### src/rtl/multibyte_add_sequencer_if.sv
// Purpose: requester and byte-adder connections of multibyte_add_sequencer.
// Latency: none (wires only).
// Backpressure: none; requests are simply ignored while busy is high.
//
// Signals
//   start, sub, cin, op_a, op_b        : requester -> sequencer
//   busy, done, result, cout           : sequencer -> requester
//   adder_add, adder_aug, adder_preC   : sequencer -> external 8-bit adder
//   adder_sum, adder_proC              : external 8-bit adder -> sequencer
// The slave modport is the sequencer's view, the master modport the
// view of whoever drives the requests and hosts the adder.
interface multibyte_add_sequencer_if #(
    parameter int NBYTES = 4
);
    localparam int W = 8 * NBYTES;

    logic         start;
    logic         sub;
    logic         cin;
    logic [W-1:0] op_a;
    logic [W-1:0] op_b;
    logic         busy;
    logic         done;
    logic [W-1:0] result;
    logic         cout;
    logic [7:0]   adder_add;
    logic [7:0]   adder_aug;
    logic         adder_preC;
    logic [7:0]   adder_sum;
    logic         adder_proC;

    modport slave (
        input  start, sub, cin, op_a, op_b, adder_sum, adder_proC,
        output busy, done, result, cout, adder_add, adder_aug, adder_preC
    );

    modport master (
        output start, sub, cin, op_a, op_b, adder_sum, adder_proC,
        input  busy, done, result, cout, adder_add, adder_aug, adder_preC
    );
endinterface

### src/rtl/multibyte_add_sequencer.sv
// Purpose: runs one external 8-bit adder over NBYTES-wide operands, LSB byte first.
// Latency: NBYTES RUN cycles after the accepting edge, then a one-cycle done pulse.
// Backpressure: start is only taken in IDLE; all request inputs are ignored while busy.
//
// Ports
//   clk, rst   : rising-edge clock, asynchronous active-high reset
//   bus        : slave side of multibyte_add_sequencer_if (request, result, adder drive)
// Subtraction is done as A + ~B + 1, so cout=1 means "no borrow".
module multibyte_add_sequencer #(
    parameter int NBYTES = 4
) (
    input  logic                            clk,
    input  logic                            rst,
    multibyte_add_sequencer_if.slave        bus
);
    localparam int W  = 8 * NBYTES;
    localparam int IW = (NBYTES > 1) ? $clog2(NBYTES) : 1;
    localparam logic [IW-1:0] LAST_IDX = IW'(NBYTES - 1);

    localparam logic [1:0] S_IDLE = 2'd0;
    localparam logic [1:0] S_RUN  = 2'd1;
    localparam logic [1:0] S_DONE = 2'd2;

    logic [1:0]    state;
    logic [IW-1:0] idx;
    logic          carry;
    logic [W-1:0]  a_q;
    logic [W-1:0]  b_q;
    logic [W-1:0]  result_q;
    logic          cout_q;
    logic          busy_q;
    logic          done_q;

    logic [7:0]    add_byte;
    logic [7:0]    aug_byte;

    // Current byte of each latched operand; b_q is already inverted for subtract.
    always_comb begin
        add_byte = 8'h00;
        aug_byte = 8'h00;
        for (int i = 0; i < NBYTES; i++) begin
            if (idx == IW'(i)) begin
                add_byte = a_q[8*i +: 8];
                aug_byte = b_q[8*i +: 8];
            end
        end
    end

    // The adder is only driven while a byte is actually being processed.
    assign bus.adder_add  = (state == S_RUN) ? add_byte : 8'h00;
    assign bus.adder_aug  = (state == S_RUN) ? aug_byte : 8'h00;
    assign bus.adder_preC = (state == S_RUN) ? carry    : 1'b0;

    assign bus.busy   = busy_q;
    assign bus.done   = done_q;
    assign bus.result = result_q;
    assign bus.cout   = cout_q;

    always_ff @(posedge clk or posedge rst) begin
        if (rst) begin
            state    <= S_IDLE;
            idx      <= '0;
            carry    <= 1'b0;
            a_q      <= '0;
            b_q      <= '0;
            result_q <= '0;
            cout_q   <= 1'b0;
            busy_q   <= 1'b0;
            done_q   <= 1'b0;
        end else begin
            done_q <= 1'b0;
            case (state)
                S_IDLE: begin
                    if (bus.start) begin
                        a_q      <= bus.op_a;
                        b_q      <= bus.sub ? ~bus.op_b : bus.op_b;
                        // Subtract's "+1" enters as the initial carry.
                        carry    <= bus.sub ? 1'b1 : bus.cin;
                        idx      <= '0;
                        result_q <= '0;
                        busy_q   <= 1'b1;
                        state    <= S_RUN;
                    end
                end
                S_RUN: begin
                    for (int i = 0; i < NBYTES; i++) begin
                        if (idx == IW'(i)) begin
                            result_q[8*i +: 8] <= bus.adder_sum;
                        end
                    end
                    carry <= bus.adder_proC;
                    if (idx == LAST_IDX) begin
                        idx    <= '0;
                        cout_q <= bus.adder_proC;
                        done_q <= 1'b1;
                        state  <= S_DONE;
                    end else begin
                        idx <= idx + 1'b1;
                    end
                end
                S_DONE: begin
                    // start is deliberately not looked at here, so a held
                    // start produces one op every NBYTES+2 cycles.
                    busy_q <= 1'b0;
                    state  <= S_IDLE;
                end
                default: begin
                    busy_q <= 1'b0;
                    state  <= S_IDLE;
                end
            endcase
        end
    end
endmodule

### src/flat_wrapper.sv
// flat-port wrapper written by rule: the top's interface ports become plain ports
module multibyte_add_sequencer_flat 
#(
    parameter int NBYTES = 4
)
  (clk, rst, bus_start, bus_sub, bus_cin, bus_op_a, bus_op_b, bus_adder_sum, bus_adder_proC, bus_busy, bus_done, bus_result, bus_cout, bus_adder_add, bus_adder_aug, bus_adder_preC);
  multibyte_add_sequencer_if #(.NBYTES(NBYTES)) bus_i ();
  input  logic clk;
  input  logic rst;
  input wire logic [$bits(bus_i.start)-1:0] bus_start;
  input wire logic [$bits(bus_i.sub)-1:0] bus_sub;
  input wire logic [$bits(bus_i.cin)-1:0] bus_cin;
  input wire logic [$bits(bus_i.op_a)-1:0] bus_op_a;
  input wire logic [$bits(bus_i.op_b)-1:0] bus_op_b;
  input wire logic [$bits(bus_i.adder_sum)-1:0] bus_adder_sum;
  input wire logic [$bits(bus_i.adder_proC)-1:0] bus_adder_proC;
  output wire logic [$bits(bus_i.busy)-1:0] bus_busy;
  output wire logic [$bits(bus_i.done)-1:0] bus_done;
  output wire logic [$bits(bus_i.result)-1:0] bus_result;
  output wire logic [$bits(bus_i.cout)-1:0] bus_cout;
  output wire logic [$bits(bus_i.adder_add)-1:0] bus_adder_add;
  output wire logic [$bits(bus_i.adder_aug)-1:0] bus_adder_aug;
  output wire logic [$bits(bus_i.adder_preC)-1:0] bus_adder_preC;
  assign bus_i.start = bus_start;
  assign bus_i.sub = bus_sub;
  assign bus_i.cin = bus_cin;
  assign bus_i.op_a = bus_op_a;
  assign bus_i.op_b = bus_op_b;
  assign bus_i.adder_sum = bus_adder_sum;
  assign bus_i.adder_proC = bus_adder_proC;
  assign bus_busy = bus_i.busy;
  assign bus_done = bus_i.done;
  assign bus_result = bus_i.result;
  assign bus_cout = bus_i.cout;
  assign bus_adder_add = bus_i.adder_add;
  assign bus_adder_aug = bus_i.adder_aug;
  assign bus_adder_preC = bus_i.adder_preC;
  multibyte_add_sequencer #(.NBYTES(NBYTES)) u_core (.clk(clk), .rst(rst), .bus(bus_i));
endmodule
### config.mk
export PLATFORM = ihp-sg13g2
export DESIGN_NAME = multibyte_add_sequencer_flat
export DESIGN_NICKNAME = d
export VERILOG_FILES = /design/src/rtl/multibyte_add_sequencer_if.sv /design/src/rtl/multibyte_add_sequencer.sv /design/src/flat_wrapper.sv
export SDC_FILE = /design/constraint.sdc
export NUM_CORES = 1
export LEC_CHECK = 0
export ABC_AREA = 0
export ABC_CLOCK_PERIOD_IN_PS = 2200
export BUFFER_PORTS_ARGS = -buffer_cell sg13g2_buf_4
export CAP_MARGIN = 20
export CORE_ASPECT_RATIO = 1.75
export CORE_MARGIN = 24
export CORE_UTILIZATION = 49
export DETAILED_ROUTE_END_ITERATION = 16
export HOLD_SLACK_MARGIN = 0.15
export PLACE_DENSITY_LB_ADDON = 0.2
export SETUP_SLACK_MARGIN = 0.2
export SLEW_MARGIN = 20
export SYNTH_ARGS = -nofsm -noshare
export SYNTH_HDL_FRONTEND = slang
export SYNTH_SLANG_ARGS = --single-unit
### constraint.sdc
create_clock -name clk -period 2.2 [get_ports clk]
set_clock_uncertainty 0.2 [all_clocks]
set_input_delay 0.11 -clock clk [delete_from_list [all_inputs] [get_ports clk]]
set_output_delay 0.11 -clock clk [all_outputs]
set_load 0.1 [all_outputs]
* After elaboration in Yosys (flattened, before gate mapping)
Index checks and enable logic that the tools add are counted.
** Word-level totals
- Register bits after elaboration :: 104
- Input bits :: 78
** Operators by class
- Add/subtract/negate cells :: 1
- Equality and inequality tests :: 9
- Mux-type cells :: 31
- Bitwise gates (word level) :: 2
- Reduce and logical (&&, ||, !) cells :: 12
** Operators with widths (number)
- $mux 8 :: 14
- $mux 32 :: 2
- $pmux 32 s2 :: 1
- $not 32->32 :: 1
- $reduce_and 3->1 :: 4
- $reduce_and 2->1 :: 5
- $mux 2 :: 4
- $pmux 2 s2 :: 2
- $mux 1 :: 6
- $ne 2x2->1 const B :: 3
- $eq 2x1->1 const B :: 2
- $eq 2x2->1 const B :: 2
- $logic_not 2->1 :: 2
- $ne 2x1->1 const B :: 2
- $pmux 1 s2 :: 2
- $add 2x1->2 const B :: 1
- $reduce_bool 2->1 :: 1
- $not 1->1 :: 1

* Logic depth before layout (Yosys ltp)
Gate-level depths: netlist (run 1).
- Word-level depth :: 6
- Depth in mapped cells :: 7
- Depth with buffers taken out :: 3

* Least setup slack after synthesis (run 1)
OpenSTA, ideal clock, no wires.
- Path type :: reg-to-output
- Start :: register u_core.state[0]
- End :: output port bus_adder_add[3]
- Data arrival time :: 1021 ps
- Slack :: 869 ps
- Stages on the path, launching flop included :: 7
- Cell sequence :: dfrbpq_1 buf_8 nor2b_1 buf_4 buf_4 buf_4 and2_1
** Between the ends
- Word-level cells in the longest chain between the ends :: 2
** RTL lines
- from (decl) :: line multibyte_add_sequencer.sv:24 : logic [1:0] state;
- from (signal assigned) :: line multibyte_add_sequencer.sv:61 : state <= S_IDLE;
- from (signal assigned) :: line multibyte_add_sequencer.sv:82 : state <= S_RUN;
- from (signal assigned) :: line multibyte_add_sequencer.sv:96 : state <= S_DONE;
- $eq 2x1->1 :: line multibyte_add_sequencer.sv:50 : assign bus.adder_add = (state == S_RUN) ? add_byte : 8'h00;
- $mux 8 :: line multibyte_add_sequencer.sv:50
- to (decl) :: line flat_wrapper.sv:21 : output wire logic [$bits(bus_i.adder_add)-1:0] bus_adder_add;
Every way passes these cells.

* Worst setup path in the final report (run 1)
- Start :: input port bus_start
- End :: register u_core.a_q[12]
** Between the ends
- Word-level cells in the longest chain between the ends :: 1
** RTL lines
- from (decl) :: line flat_wrapper.sv:10 : input wire logic [$bits(bus_i.start)-1:0] bus_start;
- $reduce_and 2->1 (no source line)
- to (signal assigned) :: line multibyte_add_sequencer.sv:75 : a_q <= bus.op_a;
- to (decl) :: line multibyte_add_sequencer.sv:27 : logic [W-1:0] a_q;
Every way passes these cells.
A chain may end at the register's enable or synchronous reset.

==> results of run 1 <==
## worst min-delay path by stage
stage | slack [ns] | end | from | cells after the start
floorplan | 0.04 | u_core.bus.busy | bus_start | 2
global placement | 0.09 | u_core.bus.busy | u_core.bus.busy | 2
detailed placement | 0.10 | u_core.bus.result[0] | u_core.bus.result[0] | 1
CTS | -0.15 | u_core.b_q[8] | bus_op_b[8] | 3
global route | 0.15 | u_core.b_q[5] | u_core.b_q[5] | 1
finish | 0.13 | u_core.b_q[5] | u_core.b_q[5] | 1
## routing by layer
| layer | global-route usage | up-vias | share of wire |
|---|---|---|---|
| Metal3 | 0.1166 | 95 | 0.39 |
| Metal2 | 0.2167 | 1837 | 0.57 |
| Metal5 | 0 | - | 0 |
| Metal1 | - | 2086 | - |
| Metal4 | 0.004236 | 0 | 0.038 |
## layout by cell type (no fill, tap or decap), types with 9 or more instances in the layout
master and instances:
and3_1 32, dlygate4sd3_1 179, mux4_1 16, xor2_1 32, mux2_1 60, buf_4 129, dfrbpq_1 104, buf_16 16
inv_1 9, buf_1 42, a21o_1 33, and2_1 19
## final cells by class
cell class / instances / share of cell area
Clock buffer: 17 / 0.05142
Inverter: 3 / 0.001370
Clock inverter: 8 / 0.002988
Sequential cell: 104 / 0.3496
Timing Repair Buffer: 357 / 0.3543
Multi-Input combinational cell: 223 / 0.2403
## report_power, final
part           switching, W  internal, W  total (W)
Combinational       0.00275      0.00259    0.00534
Clock              0.000553      0.00110    0.00165
Sequential         0.000338      0.00378    0.00411
Total               0.00364      0.00747     0.0111
## worst max-delay path, delay by kind of cell
kind,cells,cell delay [ns]
buffers and inverters,5,1.24
multiplexers,1,0.22
AND/OR/NAND/NOR,2,0.33
## sequential cells by signal (all words and copies together), names as in the netlist
name	flops
u_core.a_q	32
u_core.b_q	32
u_core.bus.result	32
u_core.idx	2
u_core.state	2
u_core.bus.busy	1
u_core.bus.cout	1
u_core.bus.done	1
u_core.carry	1
## cells by family (layout without fill, tap and decap cells)
group,after synthesis,in the layout,synth area share
compound gates,46,46,0.05917
xor+xnor,32,32,0.05018
buf+inv,36,385,0.07135
flops,104,104,0.5504
mux,81,81,0.1942
simple gates,64,64,0.07468
## stage by stage
stage	utilization	hold slack, ns	setup WS, ns
after CTS	0.7289	-0.1472	0.2530
after detailed placement	0.5892	0.1046	0.6671
after global routing	0.7912	0.1506	0.2125
after global placement	0.5892	0.08950	0.7382
after floorplan	-	0.03793	0.7722
final	0.7912	0.1259	0.2879
## timing repair
action | 4_1_cts | 5_1_grt
setup buffers | 0 | 0
setup endpoints to repair | 0 | 4
hold buffers | 109 | 70
resized for setup | 0 | 2
hold endpoints to repair | 115 | 57
==> flow_summary.ini, run 1 <==
[pwr]
p_per_area_nw_per_um2 = 762.1
total_power_w = 0.01111
ir_drop_uv = 7285
leakage_nw = 418.5

[critical_path]
critPathSlowestCell = dlygate4sd3_1
slowest_delay_ns = 0.39
critPathMaxFanout = 8
end_kind = flip-flop
worstPathCellList = dlygate4sd3_1 > buf_4 > nor2b_2 > and2_2 > buf_2 > buf_1 > mux2_1 > dlygate4sd3_1
worstReg2RegEnd = u_core.a_q[12]
arrival_ns = 1.89
reg2reg_setup_slack_ns = 0.34
crit_start = bus_start
crit_end = u_core.a_q[12]
start_kind = input port
regToRegStartpoint = u_core.state[1]
required_ns = 2.18
cp_common_cell = dlygate4sd3_1
critical_path_class = in2reg
reg2regPathDepth = 6

[placed_design]
place_congestion = 0.5607
hpwl_um = 14840
dp_cells = 508
io_buffers = 129
dpl_cell_area_um2 = 10850

[sta]
tns_ns = 0
setup_violations = 0
slew_viol_final = 0
drv_fanout = 1
worst_pin_slew_ns = 0.4062
max_freq_mhz = 523.0
slew-limit-headroom = 0.8380
min_period_ns = 1.912
hold_viol = 0
min_period_over_period = 0.8691
rsz0062_at_grt = no

[final_layout]
nets = 784
layout-drive-gt1-share = 0.2275
fin_area_um2 = 14570
synthToLayoutAreaGrowth_pct = 57.43
multi_input_area_um2 = 3502
antenna_cells = 0
fillers = 622
fin_cells = 712
seq_area_um2 = 5095

[yosys]
syn_nets = 441
synth_most_common_cell = dfrbpq_1
synth_seq_cells = 104
synth_cell_types = 25
yosys_warnings = 1
synth_area_um2 = 9257
syn_area_per_cell_um2 = 25.50
yosys.area.top_type_share = 0.5504
synth_ff_type = dfrbpq_1
synth_area_leader_cell = dfrbpq_1
synthTopCellsByArea = dfrbpq_1 (55%), mux2_1 (12%), mux4_1 (6.6%), xor2_1 (5.0%), a21o_1 (4.5%)
syn-instance-count = 363
ys_seq_area_frac = 0.5504
yosys-top-cells-count = dfrbpq_1 (104), mux2_1 (60), a21o_1 (33)

[routing]
wl_metal3_um = 8555
drcViolationCount = 0
dr.pass1.iters = 4
wl_metal4_um = 848
drt_wl_total_um = 22100
vias = 4018
viasPerCell = 5.643
wl_per_cell_um = 31.04
metal2_length_um = 12700
ant_nets = 0
drtIter0Drc = 205

[global_route]
grt-ovfl-total = 0
grt_max_degree = 17
antenna_found_initial = 0
grt_pass1_wl_um = 30830
grt.total_usage = 0.08101
grt_pass1_vias = 4113

[clock_tree]
h-tree-depth = 4
cts.clk_slew.worst_paths_ns = 0.03
clk_latency_ns = 0.30
cts_tree = done
cts_buffers = 17
clock-sinks = 104
cts-root-buf = buf_8
cts_buffer_depth = 2

[floorplanning]
row_count = 47
die_area_um2 = 34910
ioPinCount = 130
start_util = 0.5026
fp.dieW_um = 151.9
die_y_um = 229.8
core_um2 = 18420
tapCellCount = 0

[worst_hold_path]
hold_path_class = reg2reg

[run_status]
status = finished, violations left
violations = max-fanout violations

[flow_run]
drv_cap = 0
Power figures use the tool's default switching activity.
==> run 2: changes to the inputs <==
Settings changed: ABC_AREA 0 to 1.
==> flow_summary.ini, run 2 <==
[yosys]
syn-instance-count = 616
syn_area_per_cell_um2 = 15.46
synth_most_common_cell = nand2_1
yosys-top-cells-count = nand2_1 (169), nand3_1 (105), dfrbpq_1 (104)
synth_area_leader_cell = dfrbpq_1
synth-xor-area-share = 0.04877
synth_comb_area_leader = simple AND/OR/NAND/NOR gates
synthSimpleGateAreaFrac = 0.2755
syn_nets = 694
ys_seq_area_frac = 0.5350
synth_compound_area_frac = 0.06477
synthTopCellsByArea = dfrbpq_1 (53%), nand2_1 (13%), nand3_1 (10%), o21ai_1 (6.4%), xnor2_1 (4.9%)
synth_ff_type = dfrbpq_1
synth_area_um2 = 9524
synth.area.mux_share = 0
synth_cell_types = 16
yosys.area.top_type_share = 0.5350
yosys_warnings = 1
synth_seq_cells = 104

[sta]
slew-limit-headroom = 0.8887
slew_viol_final = 0
min_period_over_period = 0.8679
min_period_ns = 1.909
tns_ns = 0
rsz0062_at_grt = yes
hold_viol = 0
drv_fanout = 1
setup_violations = 0
max_freq_mhz = 523.7
worst_pin_slew_ns = 0.2790

[final_layout]
seq_area_um2 = 5095
synthToLayoutAreaGrowth_pct = 62.79
layout-drive-gt1-share = 0.1630
fillers = 673
antenna_cells = 0
nets = 1072
final_cell_mix = dlygate4sd3_1 (199), nand2_1 (168), buf_4 (129)
multi_input_area_um2 = 3709
final_common_cell = dlygate4sd3_1

[routing]
dr.pass1.iters = 5
wl_per_cell_um = 30.29
viasPerCell = 5.956
ant_nets = 0
drcViolationCount = 0
drtIter0Drc = 549
vias = 5956
drt_wl_total_um = 30290

[pwr]
switchingPower_w = 0.004120
combinationalPowerShare = 0.476
ir_drop_uv = 8349
p_per_area_nw_per_um2 = 716.8
p_int_w = 0.006994
leakage_nw = 403.6
clkPwrFrac = 0.152
switching_share = 0.3707
total_power_w = 0.01111
pwr-share-seq = 0.372

[floorplanning]
core_um2 = 19070
die_area_um2 = 35650
die_y_um = 232.4
tapCellCount = 0
ioPinCount = 130
start_util = 0.4993
fp.dieW_um = 153.4
row_count = 48

[critical_path]
arrival_ns = 1.60
crit_start = u_core.idx[0]
required_ns = 1.89
start_kind = flip-flop
end_kind = output port
regToRegStartpoint = u_core.state[1]
critical_path_class = reg2out
cp.depth = 8
crit_family = buffers and inverters
worstPathCellList = buf_1 > buf_1 > buf_1 > nand3_1 > nand2_1 > nor2_1 > nor2b_1 > buf_4
reg2reg_setup_slack_ns = 0.32
cp_common_cell = buf_1
critPathMaxFanout = 8
crit_buf_inv = 4
slowest_delay_ns = 0.21
critPathSlowestCell = dfrbpq_1
reg2regPathDepth = 7
worstReg2RegEnd = u_core.b_q[17]

[global_route]
grt-ovfl-total = 0
antenna_found_initial = 0
grt.total_usage = 0.1043
grt_pass1_vias = 5548
grt_pass1_wl_um = 41000
grt_max_degree = 17

[clock_tree]
cts_buffer_depth = 2
cts-root-buf = buf_8
cts_tree = done
cts.clk_slew.worst_paths_ns = 0.03
clk_latency_ns = 0.30
h-tree-depth = 4
clock-sinks = 104
cts_buffers = 17

[placed_design]
hpwl_um = 18500
io_buffers = 129
place_congestion = 0.5709

[worst_hold_path]
holdPathStages = 2
min-delay-start = u_core.bus.result[13]
min_to = u_core.bus.result[13]
hold_path_class = reg2reg

[flow_run]
drv_cap = 0

[run_status]
status = finished, violations left
violations = max-fanout violations
-- run 2: changes by cell type after synthesis, sizes merged, moves of 21 or more --
cell   delta
a21o     -33
mux2     -65
xor2     -32
o21ai    +62
nand3   +105
inv      +40
xnor2    +32
nor2b    +21
and3     -32
nand2   +171
-- run 2: per-stage QoR --
| step | utilization | instance area [µm²] | setup WS (ns) | hold WS [ns] | cells |
|---|---|---|---|---|---|
| after floorplan | - | 9526 | 0.6340 | 0.01907 | 616 |
| after global placement | 0.6004 | 11450 | 0.7014 | 0.08017 | 776 |
| after detailed placement | 0.6004 | 11450 | 0.6416 | 0.08151 | 776 |
| after CTS | 0.7815 | 14910 | 0.3215 | -0.1740 | 964 |
| after global routing | 0.8129 | 15500 | 0.1804 | 0.1485 | 1000 |
| final | 0.8129 | 15500 | 0.2906 | 0.1071 | 1000 |
-- run 2: worst max-delay path by stage --
stage / end / slack [ns]
floorplan: bus_adder_add[3] / 0.63
finish: bus_adder_aug[5] / 0.29
detailed placement: bus_adder_aug[1] / 0.64
CTS: bus_adder_aug[1] / 0.32
global placement: bus_adder_aug[1] / 0.70
global route: bus_adder_aug[2] / 0.18
-- run 2: cell families after synthesis --
family,count (synthesis)
DFF,104
xor gates and xnor gates,32
buffers and inverters,85
and+or+nand+nor,327
AOI/OAI and AO/OA,68
-- run 2: final cells by class --
class,instances,area share
clock inverter,8,0.002809
inverter,43,0.01556
sequential,104,0.3286
timing repair buffer,401,0.3655
clock buffer,17,0.04833
multi-input combinational,427,0.2392
-- run 2: layer usage --
metal,wire length [µm],global-route usage
Metal4,2545,0.01201
Metal2,16690,0.2965
Metal3,11040,0.1296
Metal5,3,0
-- run 2: repair_timing --
item	in CTS	in global routing
hold buffers	163	36
resized for setup	0	5
setup buffers	0	0
endpoints found under the setup margin	0	17
endpoints found under the hold margin	130	39
-- run 2: tightest hold or removal path: cells and delay by family (launching register included) --
kind	cells	cell delay, ns
DFF	1	0.18
and+or+nand+nor	2	0.09
-- run 2: power groups by stage --
stage | registers [W] | clock network (W) | logic (W)
after floorplan | 0.00478 | 0 | 0.00216
final | 0.00414 | 0.00168 | 0.00529
after detailed placement | 0.00413 | 0 | 0.00392
after global placement | 0.00412 | 0 | 0.00386
after global routing | 0.00419 | 0.00176 | 0.00560
after CTS | 0.00412 | 0.00167 | 0.00482
==> run 3: changes to the inputs <==
Settings changed: ABC_CLOCK_PERIOD_IN_PS 2200 to 2150, CORE_UTILIZATION 49 to 50.
Clock period 2.2 ns to 2.15 ns, I/O delays scaled along.
==> flow_summary.ini, run 3 (synthesis gave the netlist of run 2 again) <==
[run_status]
status = finished, violations left
violations = max-fanout violations

[final_layout]
layout-drive-gt1-share = 0.1653
nets = 1070
final_common_cell = dlygate4sd3_1
fin_area_um2 = 15450
final_cell_mix = dlygate4sd3_1 (193), nand2_1 (169), buf_4 (129)
fin_cells = 998
antenna_cells = 0
fillers = 594
synthToLayoutAreaGrowth_pct = 62.24

[critical_path]
reg2regPathDepth = 9
worstReg2RegEnd = u_core.b_q[4]
arrival_ns = 1.56
start_kind = flip-flop
worstPathCellList = buf_2 > buf_2 > buf_2 > nand3_1 > nand2_1 > nor2_1 > nor2b_1 > buf_4
end_kind = output port
cp.depth = 8
crit_end = bus_adder_aug[5]
required_ns = 1.84
cp_common_cell = buf_2
critPathMaxFanout = 8
reg2reg_setup_slack_ns = 0.30
crit_start = u_core.idx[0]
critical_path_class = reg2out
crit_family = buffers and inverters
regToRegStartpoint = u_core.state[0]
slowest_delay_ns = 0.25
crit_buf_inv = 4
critPathSlowestCell = dfrbpq_1

[routing]
dr.pass1.iters = 4
drt_wl_total_um = 28800
drcViolationCount = 0
wl_per_cell_um = 28.86
drtIter0Drc = 503
ant_nets = 0
vias = 5892
viasPerCell = 5.904

[floorplanning]
die_area_um2 = 35120
tapCellCount = 0
core_um2 = 18510
die_y_um = 230.6
start_util = 0.5147
ioPinCount = 130
row_count = 47
fp.dieW_um = 152.3

[global_route]
grt.total_usage = 0.1070
grt_pass1_vias = 5638
grt_max_degree = 17
antenna_found_initial = 0
grt_pass1_wl_um = 41910
grt-ovfl-total = 0

[clock_tree]
clock-sinks = 104
cts_buffers = 17
cts_tree = done
cts_setup_buffers = 0
cts_buffer_depth = 2
cts.clk_slew.worst_paths_ns = 0.03
clk_latency_ns = 0.30
cts-root-buf = buf_8
h-tree-depth = 4

[pwr]
ir_drop_uv = 7920
p_per_area_nw_per_um2 = 730.4
leakage_nw = 376.5

[flow_run]
drv_cap = 0

[placed_design]
io_buffers = 129
place_congestion = 0.5686
dpl_cell_area_um2 = 11500
hpwl_um = 18840
pre_cts_ws_ns = 0.5947
dp_cells = 780

[sta]
hold_viol = 0
rsz0062_at_grt = no
max_freq_mhz = 534.2
slew_viol_final = 0
drv_fanout = 1
worst_pin_slew_ns = 0.2885
min_period_over_period = 0.8707
tns_ns = 0
worst_slack_ns = 0.2781
slew-limit-headroom = 0.8850
min_period_ns = 1.872
setup_violations = 0

[worst_hold_path]
hold_path_class = reg2reg
-- run 3: cell count changes in the layout (fill, tap and decap cells not counted), sizes merged --
cell,delta
buf,+4
dlygate4sd3,-6
-- run 3: how the worst min path moves through the flow --
stage	startpoint	to	slack (ns)	cells past startpoint
floorplan	bus_adder_sum[0]	u_core.bus.result[24]	0.02	2
CTS	rst	u_core.a_q[1]	-0.17	2
detailed placement	u_core.a_q[22]	u_core.a_q[22]	0.08	2
finish	u_core.bus.result[3]	u_core.bus.result[3]	0.11	2
global route	u_core.a_q[30]	u_core.a_q[30]	0.15	2
global placement	u_core.a_q[25]	u_core.a_q[25]	0.08	2
-- run 3: metal layers --
layer   vias up  track usage  routed length [µm]
Metal5        -            0                   0
Metal4        0      0.01129                2304
Metal3      334       0.1362               10640
Metal2     2731       0.3005               15860
Metal1     2827            -                   -
-- run 3: per-stage QoR --
step / utilization / power (W) / hold slack (ns)
after CTS: 0.8070 / 0.01088 / -0.1701
after detailed placement: 0.6212 / 0.008292 / 0.08344
after floorplan: - / 0.007096 / 0.01657
after global placement: 0.6212 / 0.008205 / 0.07963
after global routing: 0.8350 / 0.01174 / 0.1506
final: 0.8350 / 0.01129 / 0.1086
-- run 3: cell type report --
type	count	area (µm²)	area share
repair buffers	399	5617	0.3636
flip-flops and latches	104	5095	0.3297
multi-input cells	427	3705	0.2398
clock buffers	17	749.3	0.04850
inverters	43	241.3	0.01562
clock inverters	8	43.55	0.002818
-- run 3: worst reg2reg max path: cells and delay by family (launching register included) --
| kind | cells | stage delay [ns] |
|---|---|---|
| compound gates | 1 | 0.08 |
| buf+inv | 5 | 0.95 |
| flops | 1 | 0.21 |
| simple gates | 3 | 0.30 |
-- run 3: power breakdown --
group          switching [W]  internal (W)
Combinational        0.00317       0.00219
Clock               0.000582       0.00113
Sequential          0.000398       0.00382
Total                0.00415       0.00714
-- run 3: what timing repair did --
action / in CTS / in global routing
hold buffers: 162 / 31
gates resized for setup: 0 / 6
setup endpoints to repair: 0 / 9
hold endpoints to repair: 121 / 51
